**src/rtl/piso_tx_sched.sv**
```systemverilog
// +--------------------------------------------------------------------+
// | piso_tx_sched: 4-channel round-robin scheduler feeding an 8-bit     |
// | MSB-first serializer; optional even parity via PISO_TX_PARITY_EN.   |
// | Revision: 1.0                                                       |
// +--------------------------------------------------------------------+
`default_nettype none

module piso_tx_sched #(
  parameter int GAP = 1
) (
  input  logic        clk,
  input  logic        rst,
  input  logic [3:0]  req,
  input  logic [31:0] pi,
  output logic [3:0]  gnt,
  output logic        so,
  output logic        frame,
  output logic        busy,
  output logic [1:0]  ch
);

`ifdef PISO_TX_PARITY_EN
  typedef enum logic [1:0] {
    S_IDLE   = 2'd0,
    S_SHIFT  = 2'd1,
    S_PARITY = 2'd2,
    S_GAP    = 2'd3
  } state_t;
`else
  typedef enum logic [1:0] {
    S_IDLE  = 2'd0,
    S_SHIFT = 2'd1,
    S_GAP   = 2'd3
  } state_t;
`endif

  localparam logic [3:0] c_gap_last = 4'(GAP - 1);

  state_t      r_state, w_state;
  logic [7:0]  r_shift, w_shift;
  logic [3:0]  r_cnt, w_cnt;
  logic [1:0]  r_last, w_last;
  logic [3:0]  w_gnt;
  logic        w_so, w_frame, w_busy;
  logic [1:0]  w_ch;
  logic [1:0]  w_win;
  logic        w_found;
  logic [7:0]  w_byte;
`ifdef PISO_TX_PARITY_EN
  logic        r_par, w_par;
`endif

  // Round-robin search starting just after the last granted channel.
  always_comb begin
    w_found = 1'b0;
    w_win   = r_last;
    for (int k = 1; k <= 4; k++) begin
      if (!w_found && req[r_last + 2'(k)]) begin
        w_found = 1'b1;
        w_win   = r_last + 2'(k);
      end
    end
    w_byte = pi[{w_win, 3'b000} +: 8];
  end

  always_comb begin
    w_state = r_state;
    w_shift = r_shift;
    w_cnt   = r_cnt;
    w_last  = r_last;
    w_gnt   = 4'b0000;
    w_so    = 1'b0;
    w_frame = 1'b0;
    w_ch    = ch;
`ifdef PISO_TX_PARITY_EN
    w_par   = r_par;
`endif
    case (r_state)
      S_IDLE: begin
        if (w_found) begin
          w_state = S_SHIFT;
          w_shift = w_byte;
          w_so    = w_byte[7];
          w_frame = 1'b1;
          w_gnt   = 4'b0001 << w_win;
          w_ch    = w_win;
          w_last  = w_win;
          w_cnt   = 4'd0;
`ifdef PISO_TX_PARITY_EN
          w_par   = ^w_byte;
`endif
        end
      end
      S_SHIFT: begin
        w_cnt = r_cnt + 4'd1;
        if (r_cnt == 4'd7) begin
          w_cnt = 4'd0;
`ifdef PISO_TX_PARITY_EN
          w_state = S_PARITY;
          w_so    = r_par;
          w_frame = 1'b1;
`else
          w_state = (GAP > 0) ? S_GAP : S_IDLE;
`endif
        end else begin
          w_so    = r_shift[6];
          w_frame = 1'b1;
          w_shift = {r_shift[6:0], 1'b0};
        end
      end
`ifdef PISO_TX_PARITY_EN
      S_PARITY: begin
        w_cnt   = 4'd0;
        w_state = (GAP > 0) ? S_GAP : S_IDLE;
      end
`endif
      S_GAP: begin
        w_cnt = r_cnt + 4'd1;
        if (r_cnt == c_gap_last) begin
          w_state = S_IDLE;
          w_cnt   = 4'd0;
        end
      end
      default: w_state = S_IDLE;
    endcase
    w_busy = (w_state != S_IDLE);
  end

  always_ff @(posedge clk or posedge rst) begin
    if (rst) begin
      r_state <= S_IDLE;
      r_shift <= 8'd0;
      r_cnt   <= 4'd0;
      r_last  <= 2'd3;
      gnt     <= 4'b0000;
      so      <= 1'b0;
      frame   <= 1'b0;
      busy    <= 1'b0;
      ch      <= 2'd0;
`ifdef PISO_TX_PARITY_EN
      r_par   <= 1'b0;
`endif
    end else begin
      r_state <= w_state;
      r_shift <= w_shift;
      r_cnt   <= w_cnt;
      r_last  <= w_last;
      gnt     <= w_gnt;
      so      <= w_so;
      frame   <= w_frame;
      busy    <= w_busy;
      ch      <= w_ch;
`ifdef PISO_TX_PARITY_EN
      r_par   <= w_par;
`endif
    end
  end

endmodule

`default_nettype wire

```
**config.mk**
```make
export PLATFORM = ihp-sg13g2
export DESIGN_NAME = piso_tx_sched
export DESIGN_NICKNAME = d
export VERILOG_FILES = /design/src/rtl/piso_tx_sched.sv
export SDC_FILE = /design/constraint.sdc
export NUM_CORES = 1
export LEC_CHECK = 0
export BUFFER_PORTS_ARGS = -buffer_cell sg13g2_buf_1
export CORE_MARGIN = 25
export CORE_UTILIZATION = 30
export CTS_CLUSTER_DIAMETER = 30
export DETAILED_ROUTE_END_ITERATION = 10
export GPL_ROUTABILITY_DRIVEN = 0
export PLACE_DENSITY_LB_ADDON = 0.1
export SLEW_MARGIN = 5
export SYNTH_ARGS = -nofsm -noshare
export SYNTH_HDL_FRONTEND = slang
export SYNTH_SLANG_ARGS = --single-unit
```
**constraint.sdc**
```tcl
create_clock -name clk -period 2.88 [get_ports clk]
set_clock_uncertainty 0.15 [all_clocks]
set_input_delay 0.432 -clock clk [delete_from_list [all_inputs] [get_ports clk]]
set_output_delay 0.432 -clock clk [all_outputs]
set_load 0.1 [all_outputs]
```
== Word-level counts from Yosys, hierarchy flattened ==
Index checks and enable logic that the tools add are counted.
Storage, ports and cells
  register bits after elaboration: 24
  input bits: 38
  output and inout port bits: 9
  logic and storage cells: 73
Operators by class
  add/subtract/negate cells: 4
  magnitude comparators: 4
  eq/ne operators: 5
  shift-type cells: 2
  mux-type cells: 35
  reduce and logical (&&, ||, !) cells: 14
Operator list (number)
  $shiftx 32x6->8: 1
  $mux 4: 5
  $mux 2: 7
  $mux 7: 2
  $pmux 7 s2: 1
  $lt 2x3->1 const B: 4
  $mux 1: 12
  $pmux 4 s3: 1
  $bmux 1 s2: 4
  $pmux 2 s3: 1
  $add 2x2->2 const B: 2
  $add 4x1->4 const B: 1
  $eq 4x3->1 const B: 1
  $logic_not 4->1: 1
  $ne 2x2->1 const B: 2
  $pmux 1 s2: 2
  $reduce_and 2->1: 2
  $reduce_bool 2->1: 2
  $shl 1x2->4 const A: 1
  $logic_and 1x1->1: 3
  $logic_not 1->1: 3
  $reduce_and 3->1: 1
  $reduce_bool 3->1: 1
  $add 2x1->2 const B: 1
  other kinds (3): 3

== Longest topological paths before layout ==
Gate-level depths: netlist (run 1).
  depth after elaboration: 16
  depth in mapped cells: 8
  gate-level depth less buffers: 6

== Least setup slack after synthesis (run 1) ==
Ideal clock, no wire load.
  path type: register to register
  start: register r_state[0]
  end: register r_shift[2]
  setup time: 0.132 ns
  data arrival time: 1.301 ns
  data required time: 2.598 ns
  path slack: 1.298 ns
  cell stages (with the launch flop): 7
  path buffers: 1
  period minus slack after synthesis: 1.582 ns
  cell sequence: dfrbpq_1 -> buf_8 -> nor2b_2 -> o21ai_1 -> a221oi_1 -> and4_1 -> a221oi_1
Between the ends
  cells in the longest elaborated chain, start to end: 3
  elaborated cells on any way between the ends: 7
  those cells by class: 3 x eq/ne; 1 x mux; 3 x reduce/logical
RTL lines
  from (decl): line 39  | state_t r_state, w_state;
  from (signal assigned): line 144  | r_state <= w_state;
  $eq 2x1->1 or $logic_not 2->1 (tied branches): line 78  | case (r_state)
  $ne 2x2->1 (no source line) or $reduce_bool 2->1 (tied branches)
  $reduce_and 3->1 (no source line)
  to (signal assigned): line 145  | r_shift <= w_shift;
  to (decl): line 40  | logic [7:0] r_shift, w_shift;
Parallel ways exist; a longest one is shown, timed or not.
A chain may end at the register's enable or synchronous reset.

== Final worst setup path (run 1) ==
  start: input port req[2]
  end: register r_shift[4]
Between the ends
  cells in the longest elaborated chain, start to end: 15
  elaborated cells on any way between the ends: 27
  those cells by class: 1 x eq/ne; 1 x shift; 18 x mux; 7 x reduce/logical
RTL lines
  from (decl): line 13  | input logic [3:0] req,
  $bmux 1 s2: line 58  | if (!w_found && req[r_last + 2'(k)]) begin
  $mux 1 (not written as such): line 58
  $mux 1: line 58
  $logic_not 1->1: line 58
  $logic_and 1x1->1: line 58
  $mux 1: line 58
  $logic_not 1->1: line 58
  $logic_and 1x1->1: line 58
  $mux 1: line 58
  $logic_not 1->1: line 58
  $logic_and 1x1->1: line 58
  $mux 2: line 58
  $shiftx 32x6->8: line 63  | w_byte = pi[{w_win, 3'b000} +: 8];
  $mux 7: line 80  | if (w_found) begin
  $pmux 7 s2: line 78
Parallel ways exist; a longest one is shown, timed or not. The select of a mux whose other input is x is not followed.

==> results of run 1 <==
==> cell usage after synthesis (2+ instances only) <==
| master | instances | area share |
|---|---|---|
| and2_1 | 18 | 0.054 |
| o21ai_1 | 17 | 0.051 |
| nand3_1 | 4 | 0.012 |
| nor3_2 | 2 | 0.011 |
| buf_1 | 7 | 0.017 |
| a21oi_1 | 8 | 0.024 |
| buf_8 | 2 | 0.016 |
| nor2_1 | 13 | 0.031 |
| dfrbpq_1 | 23 | 0.38 |
| nand2b_1 | 5 | 0.015 |
| and4_1 | 4 | 0.019 |
| nor3_1 | 3 | 0.0091 |
| buf_2 | 3 | 0.0091 |
| or4_1 | 6 | 0.029 |
| and3_1 | 12 | 0.051 |
| a22oi_1 | 2 | 0.0072 |
| a21o_1 | 7 | 0.030 |
| nand2_1 | 13 | 0.031 |
| inv_1 | 10 | 0.018 |
| nor2b_1 | 2 | 0.0060 |
| buf_4 | 2 | 0.0097 |
| xor2_1 | 2 | 0.0097 |
| a221oi_1 | 16 | 0.077 |
| nand4_1 | 12 | 0.044 |
| or3_2 | 2 | 0.0097 |
==> metrics by stage <==
| step | instances | hold slack (ns) | setup WS (ns) | util | area, sq um |
|---|---|---|---|---|---|
| final | 255 | 0.156 | 1.12 | 0.345 | 3370 |
| after global routing | 255 | 0.183 | 1.03 | 0.345 | 3370 |
| after CTS | 255 | 0.158 | 1.14 | 0.345 | 3370 |
| after detailed placement | 249 | 0.146 | 0.905 | 0.337 | 3290 |
| after global placement | 249 | 0.139 | 1.02 | 0.337 | 3290 |
| after floorplan | 202 | 0.127 | 1.30 | - | 3000 |
==> sequential cells by signal, indices dropped and copies added, names as in the netlist <==
| register | cells |
|---|---|
| r_shift | 7 |
| gnt | 4 |
| r_cnt | 4 |
| ch | 2 |
| so | 1 |
| r_last | 2 |
| frame | 1 |
| r_state | 2 |
==> final cells by class <==
class / count / share of cell area
timing repair buffer: 61 / 0.131
sequential: 23 / 0.335
multi-input combinational: 154 / 0.489
clock inverter: 1 / 0.00162
clock buffer: 5 / 0.0216
inverter: 11 / 0.0216
==> cells by family after synthesis <==
family,count (synthesis)
AND/OR/NAND/NOR,102
XOR/XNOR,2
flip-flops,23
AO/OA/AOI/OAI,50
buffers and inverters,25
==> power by group <==
| group | switching (mW) | internal, mW | total [mW] |
|---|---|---|---|
| registers | 0.0732 | 0.635 | 0.708 |
| clock network | 0.0700 | 0.0651 | 0.135 |
| logic | 0.570 | 0.306 | 0.876 |
==> final timing paths <==
kind                                 start    endpoint  slack, ns
max in group asynchronous              rst  r_state[0]       1.76
worst max register to register   r_last[1]  r_shift[4]       1.24
worst min-delay path            r_shift[2]  r_shift[2]       0.16
worst min register to register  r_shift[2]  r_shift[2]       0.16
min in group asynchronous              rst       ch[0]       0.33
worst max-delay path                req[2]  r_shift[4]       1.12
==> worst max-delay path, delay by kind of cell <==
family          cells  cell delay (ns)
compound gates      1             0.14
buf+inv             3             0.36
simple gates        4             0.73
==> layer usage <==
layer   routed length (um)  vias up  GRT usage
Metal5                   0        -          0
Metal4                  22        0          0
Metal3                3760       14     0.0828
Metal2                3660      728      0.105
Metal1                   -      869          -
==> summary.md, run 1 <==
| Metric | Value |
|---|---|
| Status | `finished, final reports clean` |
| Leak | `approximately 410 nW` |
| Number of global-route vias before repair | `between 1,500 and 2,000` |
| Crit end category | `flip-flop` |
| Slowest CP cell | `nor4_2` |
| # fillers | `680` |
| Via Count | `roughly 1,600` |
| DP HPWL | `6230 um` |
| Clk root buf | `buf_4` |
| CP Launch Type | `primary input` |
| Synth-to-Final Area Change | `12.2%` |
| Register area share after synthesis | `0.375` |
| Initial core utilization | `0.307` |
| Setup violations, final | `0` |
| Cells on Worst Hold Path | `2` |
| Synth warnings | `1` |
| Drt first pass iters | `4` |
| Clk Latency, worst-skew pair | `0.19 ns` |
| Routed WL | `~7400 um` |
| Unrepaired setup endpoints after global routing | `no` |
| H-tree levels | `2` |
| Final hold vios | `0` |
| Most frequent cells in the layout | `61 x buf_1, 23 x dfrbpq_1, 18 x and2_1` |
| Tap Count | `0` |
| Hold-fix buffers, CTS | `0` |
| Vias per inst | `approximately 6.3` |
| First-pass GRT wire length | `11,400 um` |
| Critical Path, Cell by Cell | `buf_1 -> nor4_2 -> or3_2 -> and2_1 -> buf_1 -> inv_8 -> and3_1 -> a221oi_1` |
| Critical path class | `in -> reg` |
| Hold Crit Class | `reg -> reg` |
| Post-synthesis xor/xnor area fraction | `0.00967` |
| Worst Max-Slew Pin Slew | `0.433 ns` |
| TritonCTS buffer count | `5` |
| Nets@finish | `slightly below 300` |
| Simple-gate share of the synthesized area | `0.349` |
| Main synth FF type | `dfrbpq_1` |
| # Post-CTS Setup Buffers | `0` |
| Sum Neg Setup Slack | `0 ns` |
| Largest family of logic cells by synthesized area | `simple AND/OR/NAND/NOR gates` |
| Initial antenna violation count | `0` |
| Wire per inst | `approximately 29 um` |
| Largest net degree at the start of global routing | `9` |
| DIE WIDTH | `150 um` |
| Num rows | `26` |
| Mux cell area share after synthesis | `0` |
| ANT cells | `0` |
| Share of cells above drive strength 1 | `0.0510` |
| Period utilization | `0.610` |
| Synth unique cells | `32` |
| Clock transition at path regs | `around 0.05 ns` |
| DRC | `0` |
| Slew HR | `0.827` |
| Core area | `0.00977 sq mm` |
| Delay of the slowest critical-path stage | `between 0.2 and 0.3 ns` |
| Reg2Reg Depth | `7` |
| #FFs+latches synth | `23` |
| Ports | `47` |
| Post-CTS sizing | `0` |
| Starting DRC count in detailed routing | `137` |
| Cell mode on critical path | `buf_1` |
| All-Layer GR Usage | `0.0464` |
| DRT antenna net count | `0` |
| Final worst path period need | `between 1.5 and 2 ns` |
| Post-Synthesis Cells | `roughly 200` |
| Fmax | `around 570 MHz` |
| Pwr dens | `just over 500 mW/mm^2` |
| Crit-path max FO | `7` |
| Clk buf depth | `2` |
| Pins over their fanout limit | `0` |
| Syn avg cell area | `14.9 sq um` |
| Pwr Total | `1.72 mW` |
| Post-synthesis compound-gate area fraction | `0.190` |
| Chip height | `150 um` |
| Synthesized area | `0.00300 sq mm` |
| IO buf count | `46` |
| CTS tree | `done` |
| Peak supply drop | `between 4 and 5 mV` |
| Worst Path Arrival | `approximately 1.7 ns` |
| Area of the multi-input gates | `roughly 0.0016 sq mm` |
| Max cap viols | `0` |
| Die area | `~0.023 sq mm` |
| Mapped Nets | `240` |
| Gr ovfl total | `0` |
| Most common cell after layout, fill and taps aside | `buf_1` |
| Register Area | `roughly 0.0011 sq mm` |
| Clock sink total | `23` |
| CP required | `around 2.8 ns` |
| Fin. max-slew vios | `0` |
No activity file was read; power rests on OpenSTA's default activity.
==> inputs of run 2 (changes only) <==
Settings changed: ABC_AREA set to 1.
Clock period 2.88 ns to 1.7 ns, I/O delays scaled along.
==> run 2 against run 1 <==
- die area down 5.5%
- cell count up 21%
- worst setup slack worse by 1.0 ns
- design area up 5.2%
- worst hold slack worse by 0.0060 ns
- non-clock buffer count up 29
- routed wire length down 10%
- flip-flop and latch count unchanged
- largest cell class unchanged
==> summary.md, run 2 <==
| Metric | Value |
|---|---|
| Post-Synthesis Cells | `216 (+6.9%)` |
| Synth unique cells | `23 (-28%)` |
| Synth area leader | `dfrbpq_1` |
| Most frequent cells in the layout | `79 x buf_1, 61 x nand2_1, 28 x nor2_1` |
| Synth top cells by count | `62 x nand2_1, 29 x nor2_1, 23 x dfrbpq_1` |
| CP required | `1.63 ns (-1.14 ns)` |
| Die area | `0.0213 sq mm (-5.5%)` |
| Final worst path period need | `about 1.6 ns` |
| Critical path class | `reg -> reg` |
| Initial core utilization | `0.320 (+0.0123)` |
| ANT cells | `0 (unchanged)` |
| Syn avg cell area | `12.8 sq um (-14%)` |
| Max FFs per register | `7 (unchanged)` |
| Register area share after synthesis | `0.409 (+0.0334)` |
| IO buf count | `46 (unchanged)` |
| Clock transition at path regs | `0.05 ns (about the same)` |
| Reg2Reg Depth | `15 (+8)` |
| Design area | `0.00354 sq mm (+5.2%)` |
| Unrepaired setup endpoints after global routing | `yes` |
| Cell Area, Placed | `0.00328 sq mm (-0.39%)` |
| Tap Count | `0 (unchanged)` |
| Chip height | `146 um (-2.8%)` |
| Synth-to-Final Area Change | `28.5%` |
| Worst Max-Slew Pin Slew | `0.431 ns (-0.00211 ns)` |
| All-Layer GR Usage | `0.0436 (-0.00278)` |
| Hold Crit Class | `reg -> reg` |
| Fin. max-slew vios | `0 (unchanged)` |
| Setup violations, final | `0 (unchanged)` |
| Number of global-route vias before repair | `1,626 (-7.4%)` |
| Vias per inst | `5.10 (-19%)` |
| Initial antenna violation count | `0 (unchanged)` |
| Mapped Nets | `254 (+5.8%)` |
| Worst Path Arrival | `1.54 ns (-0.11 ns)` |
| Max cap viols | `0 (unchanged)` |
| CP Launch Type | `flip-flop` |
| Starting DRC count in detailed routing | `81 (-41%)` |
| Crit-path max FO | `6 (-1)` |
| Global route hottest layer | `Metal2` |
| Metal3 GRT Util | `0.0712 (-0.0115)` |
| Status | `finished, final reports clean` |
| First-pass GRT wire length | `10,400 um (-8.4%)` |
| Cells on Worst Hold Path | `2 (unchanged)` |
| Largest net degree at the start of global routing | `9 (unchanged)` |
| Share of cells above drive strength 1 | `0.133 (+0.0821)` |
| Core area | `0.00862 sq mm (-12%)` |
| Wire per inst | `21.6 um (-26%)` |
| DIE WIDTH | `146 um (-2.8%)` |
| Drt first pass iters | `4 (unchanged)` |
| Final hold vios | `0 (unchanged)` |
| Synth top area share | `0.409 (+0.0334)` |
| Nets@finish | `347 (+18%)` |
| Via Count | `1,571 (-2.5%)` |
| Pins over their fanout limit | `0 (unchanged)` |
| TritonCTS buffer count | `5 (unchanged)` |
| GRT Metal4 Usage | `0 (unchanged)` |
| Most flops, register | `r_shift` |
| Clock sink total | `23 (unchanged)` |
| H-tree levels | `2 (unchanged)` |
| Synthesized area | `0.00276 sq mm (-8.2%)` |
| Period utilization | `0.946` |
| Area of the multi-input gates | `0.00149 sq mm (-9.7%)` |
| DP HPWL | `5540 um (-11%)` |
| Ports | `47 (unchanged)` |
| DRC | `0 (unchanged)` |
| Synth area leaders | `dfrbpq_1 41%, nand2_1 16%, nor2_1 7.6%` |
| Clk root buf | `buf_4` |
| # fillers | `591 (-13%)` |
| Top-count cell post-synth | `nand2_1` |
| Register Area | `0.00113 sq mm (+0.16%)` |
| #FFs+latches synth | `23 (unchanged)` |
| Main synth FF type | `dfrbpq_1` |
| Regs by FF count | `r_shift: 7 flops, gnt: 4 flops, r_cnt: 4 flops` |
| CTS tree | `done` |
| Slew HR | `0.828 (+0.000841)` |
| Routed WL | `6670 um (-10%)` |
| Clk buf depth | `2 (unchanged)` |
| DRT antenna net count | `0 (unchanged)` |
| Synth warnings | `1 (unchanged)` |
| Num rows | `24 (-7.7%)` |
| Crit end category | `flip-flop` |
| Most common cell after layout, fill and taps aside | `buf_1` |
| Fmax | `between 600 and 700 MHz` |
| Clk Latency, worst-skew pair | `0.20 ns (about the same)` |
| Gr ovfl total | `0 (unchanged)` |
| Metal2 Usage GRT | `0.107 (+0.00246)` |
==> run 2: cell types whose count changed after synthesis, sizes merged, moves of 13 or more <==
cell,change
nand2,+56
nor2,+19
and2,-18
a221oi,-16
nand3,+14
nor2b,+13
==> run 2: routing by layer <==
metal | vias up | routed length, um | share of wire
Metal2 | 677 | 3670 | 0.55
Metal4 | 0 | 85 | 0.013
Metal3 | 15 | 2910 | 0.44
Metal1 | 879 | - | -
Metal5 | - | 0 | 0
==> run 2: kinds of logic (layout without fill, tap and decap cells) <==
group | Yosys count | in the layout | share of synthesized area
and+or+nand+nor | 141 | 141 | 0.417
AOI/OAI and AO/OA | 25 | 25 | 0.0902
DFF | 23 | 23 | 0.409
buffers and inverters | 23 | 115 | 0.0632
xor gates and xnor gates | 4 | 4 | 0.0211
==> run 2: layout make-up <==
type	count	area share
inverters	19	0.0297
repair buffers	90	0.210
multi-input cells	170	0.420
flip-flops and latches	23	0.319
clock buffers	5	0.0205
clock inverters	1	0.00154
==> run 2: path summary, 6_finish.rpt <==
path | from | endpoint | slack (ns)
setup / recovery | r_last[0] | r_shift[1] | 0.09
hold / removal | r_shift[1] | r_shift[1] | 0.15
setup reg to reg | r_last[0] | r_shift[1] | 0.09
hold reg to reg | r_shift[1] | r_shift[1] | 0.15
max in group asynchronous | rst | gnt[2] | 0.84
min in group asynchronous | rst | frame | 0.28
==> run 2: repair_timing <==
item | CTS | global route
hold buffers | 0 | 0
endpoints found under the setup margin | 7 | 14
setup buffers | 1 | 13
gates resized for setup | 1 | 14
pin swaps | 0 | 8
==> run 2: stage by stage <==
step | util | worst slack [ns] | cells | setup TNS (ns) | hold slack (ns)
after floorplan | - | 0.136 | 216 | 0 | 0.122
after global placement | 0.380 | -0.0307 | 288 | -0.102 | 0.136
after detailed placement | 0.380 | -0.0693 | 288 | -0.202 | 0.135
after CTS | 0.391 | 0.0247 | 295 | 0 | 0.151
after global routing | 0.411 | -0.0727 | 308 | -0.451 | 0.163
final | 0.411 | 0.0919 | 308 | 0 | 0.150
==> run 2: critical path, stage by stage (launching register included) <==
cell and delay, ns:
dfrbpq_2 0.22, buf_1 0.09, xor2_1 0.11, nand2_2 0.05, nand2_2 0.06, buf_1 0.08
a21oi_2 0.10, xnor2_1 0.13, buf_8 0.11, buf_2 0.10, nand3_1 0.09, nand2_1 0.06
nor2b_1 0.04, nand2_1 0.04, nand2_1 0.05, nand2_1 0.03
Power of run 2 is not shown: default switching activity piles up to over one toggle a cycle in this logic, so the estimate is an artifact.
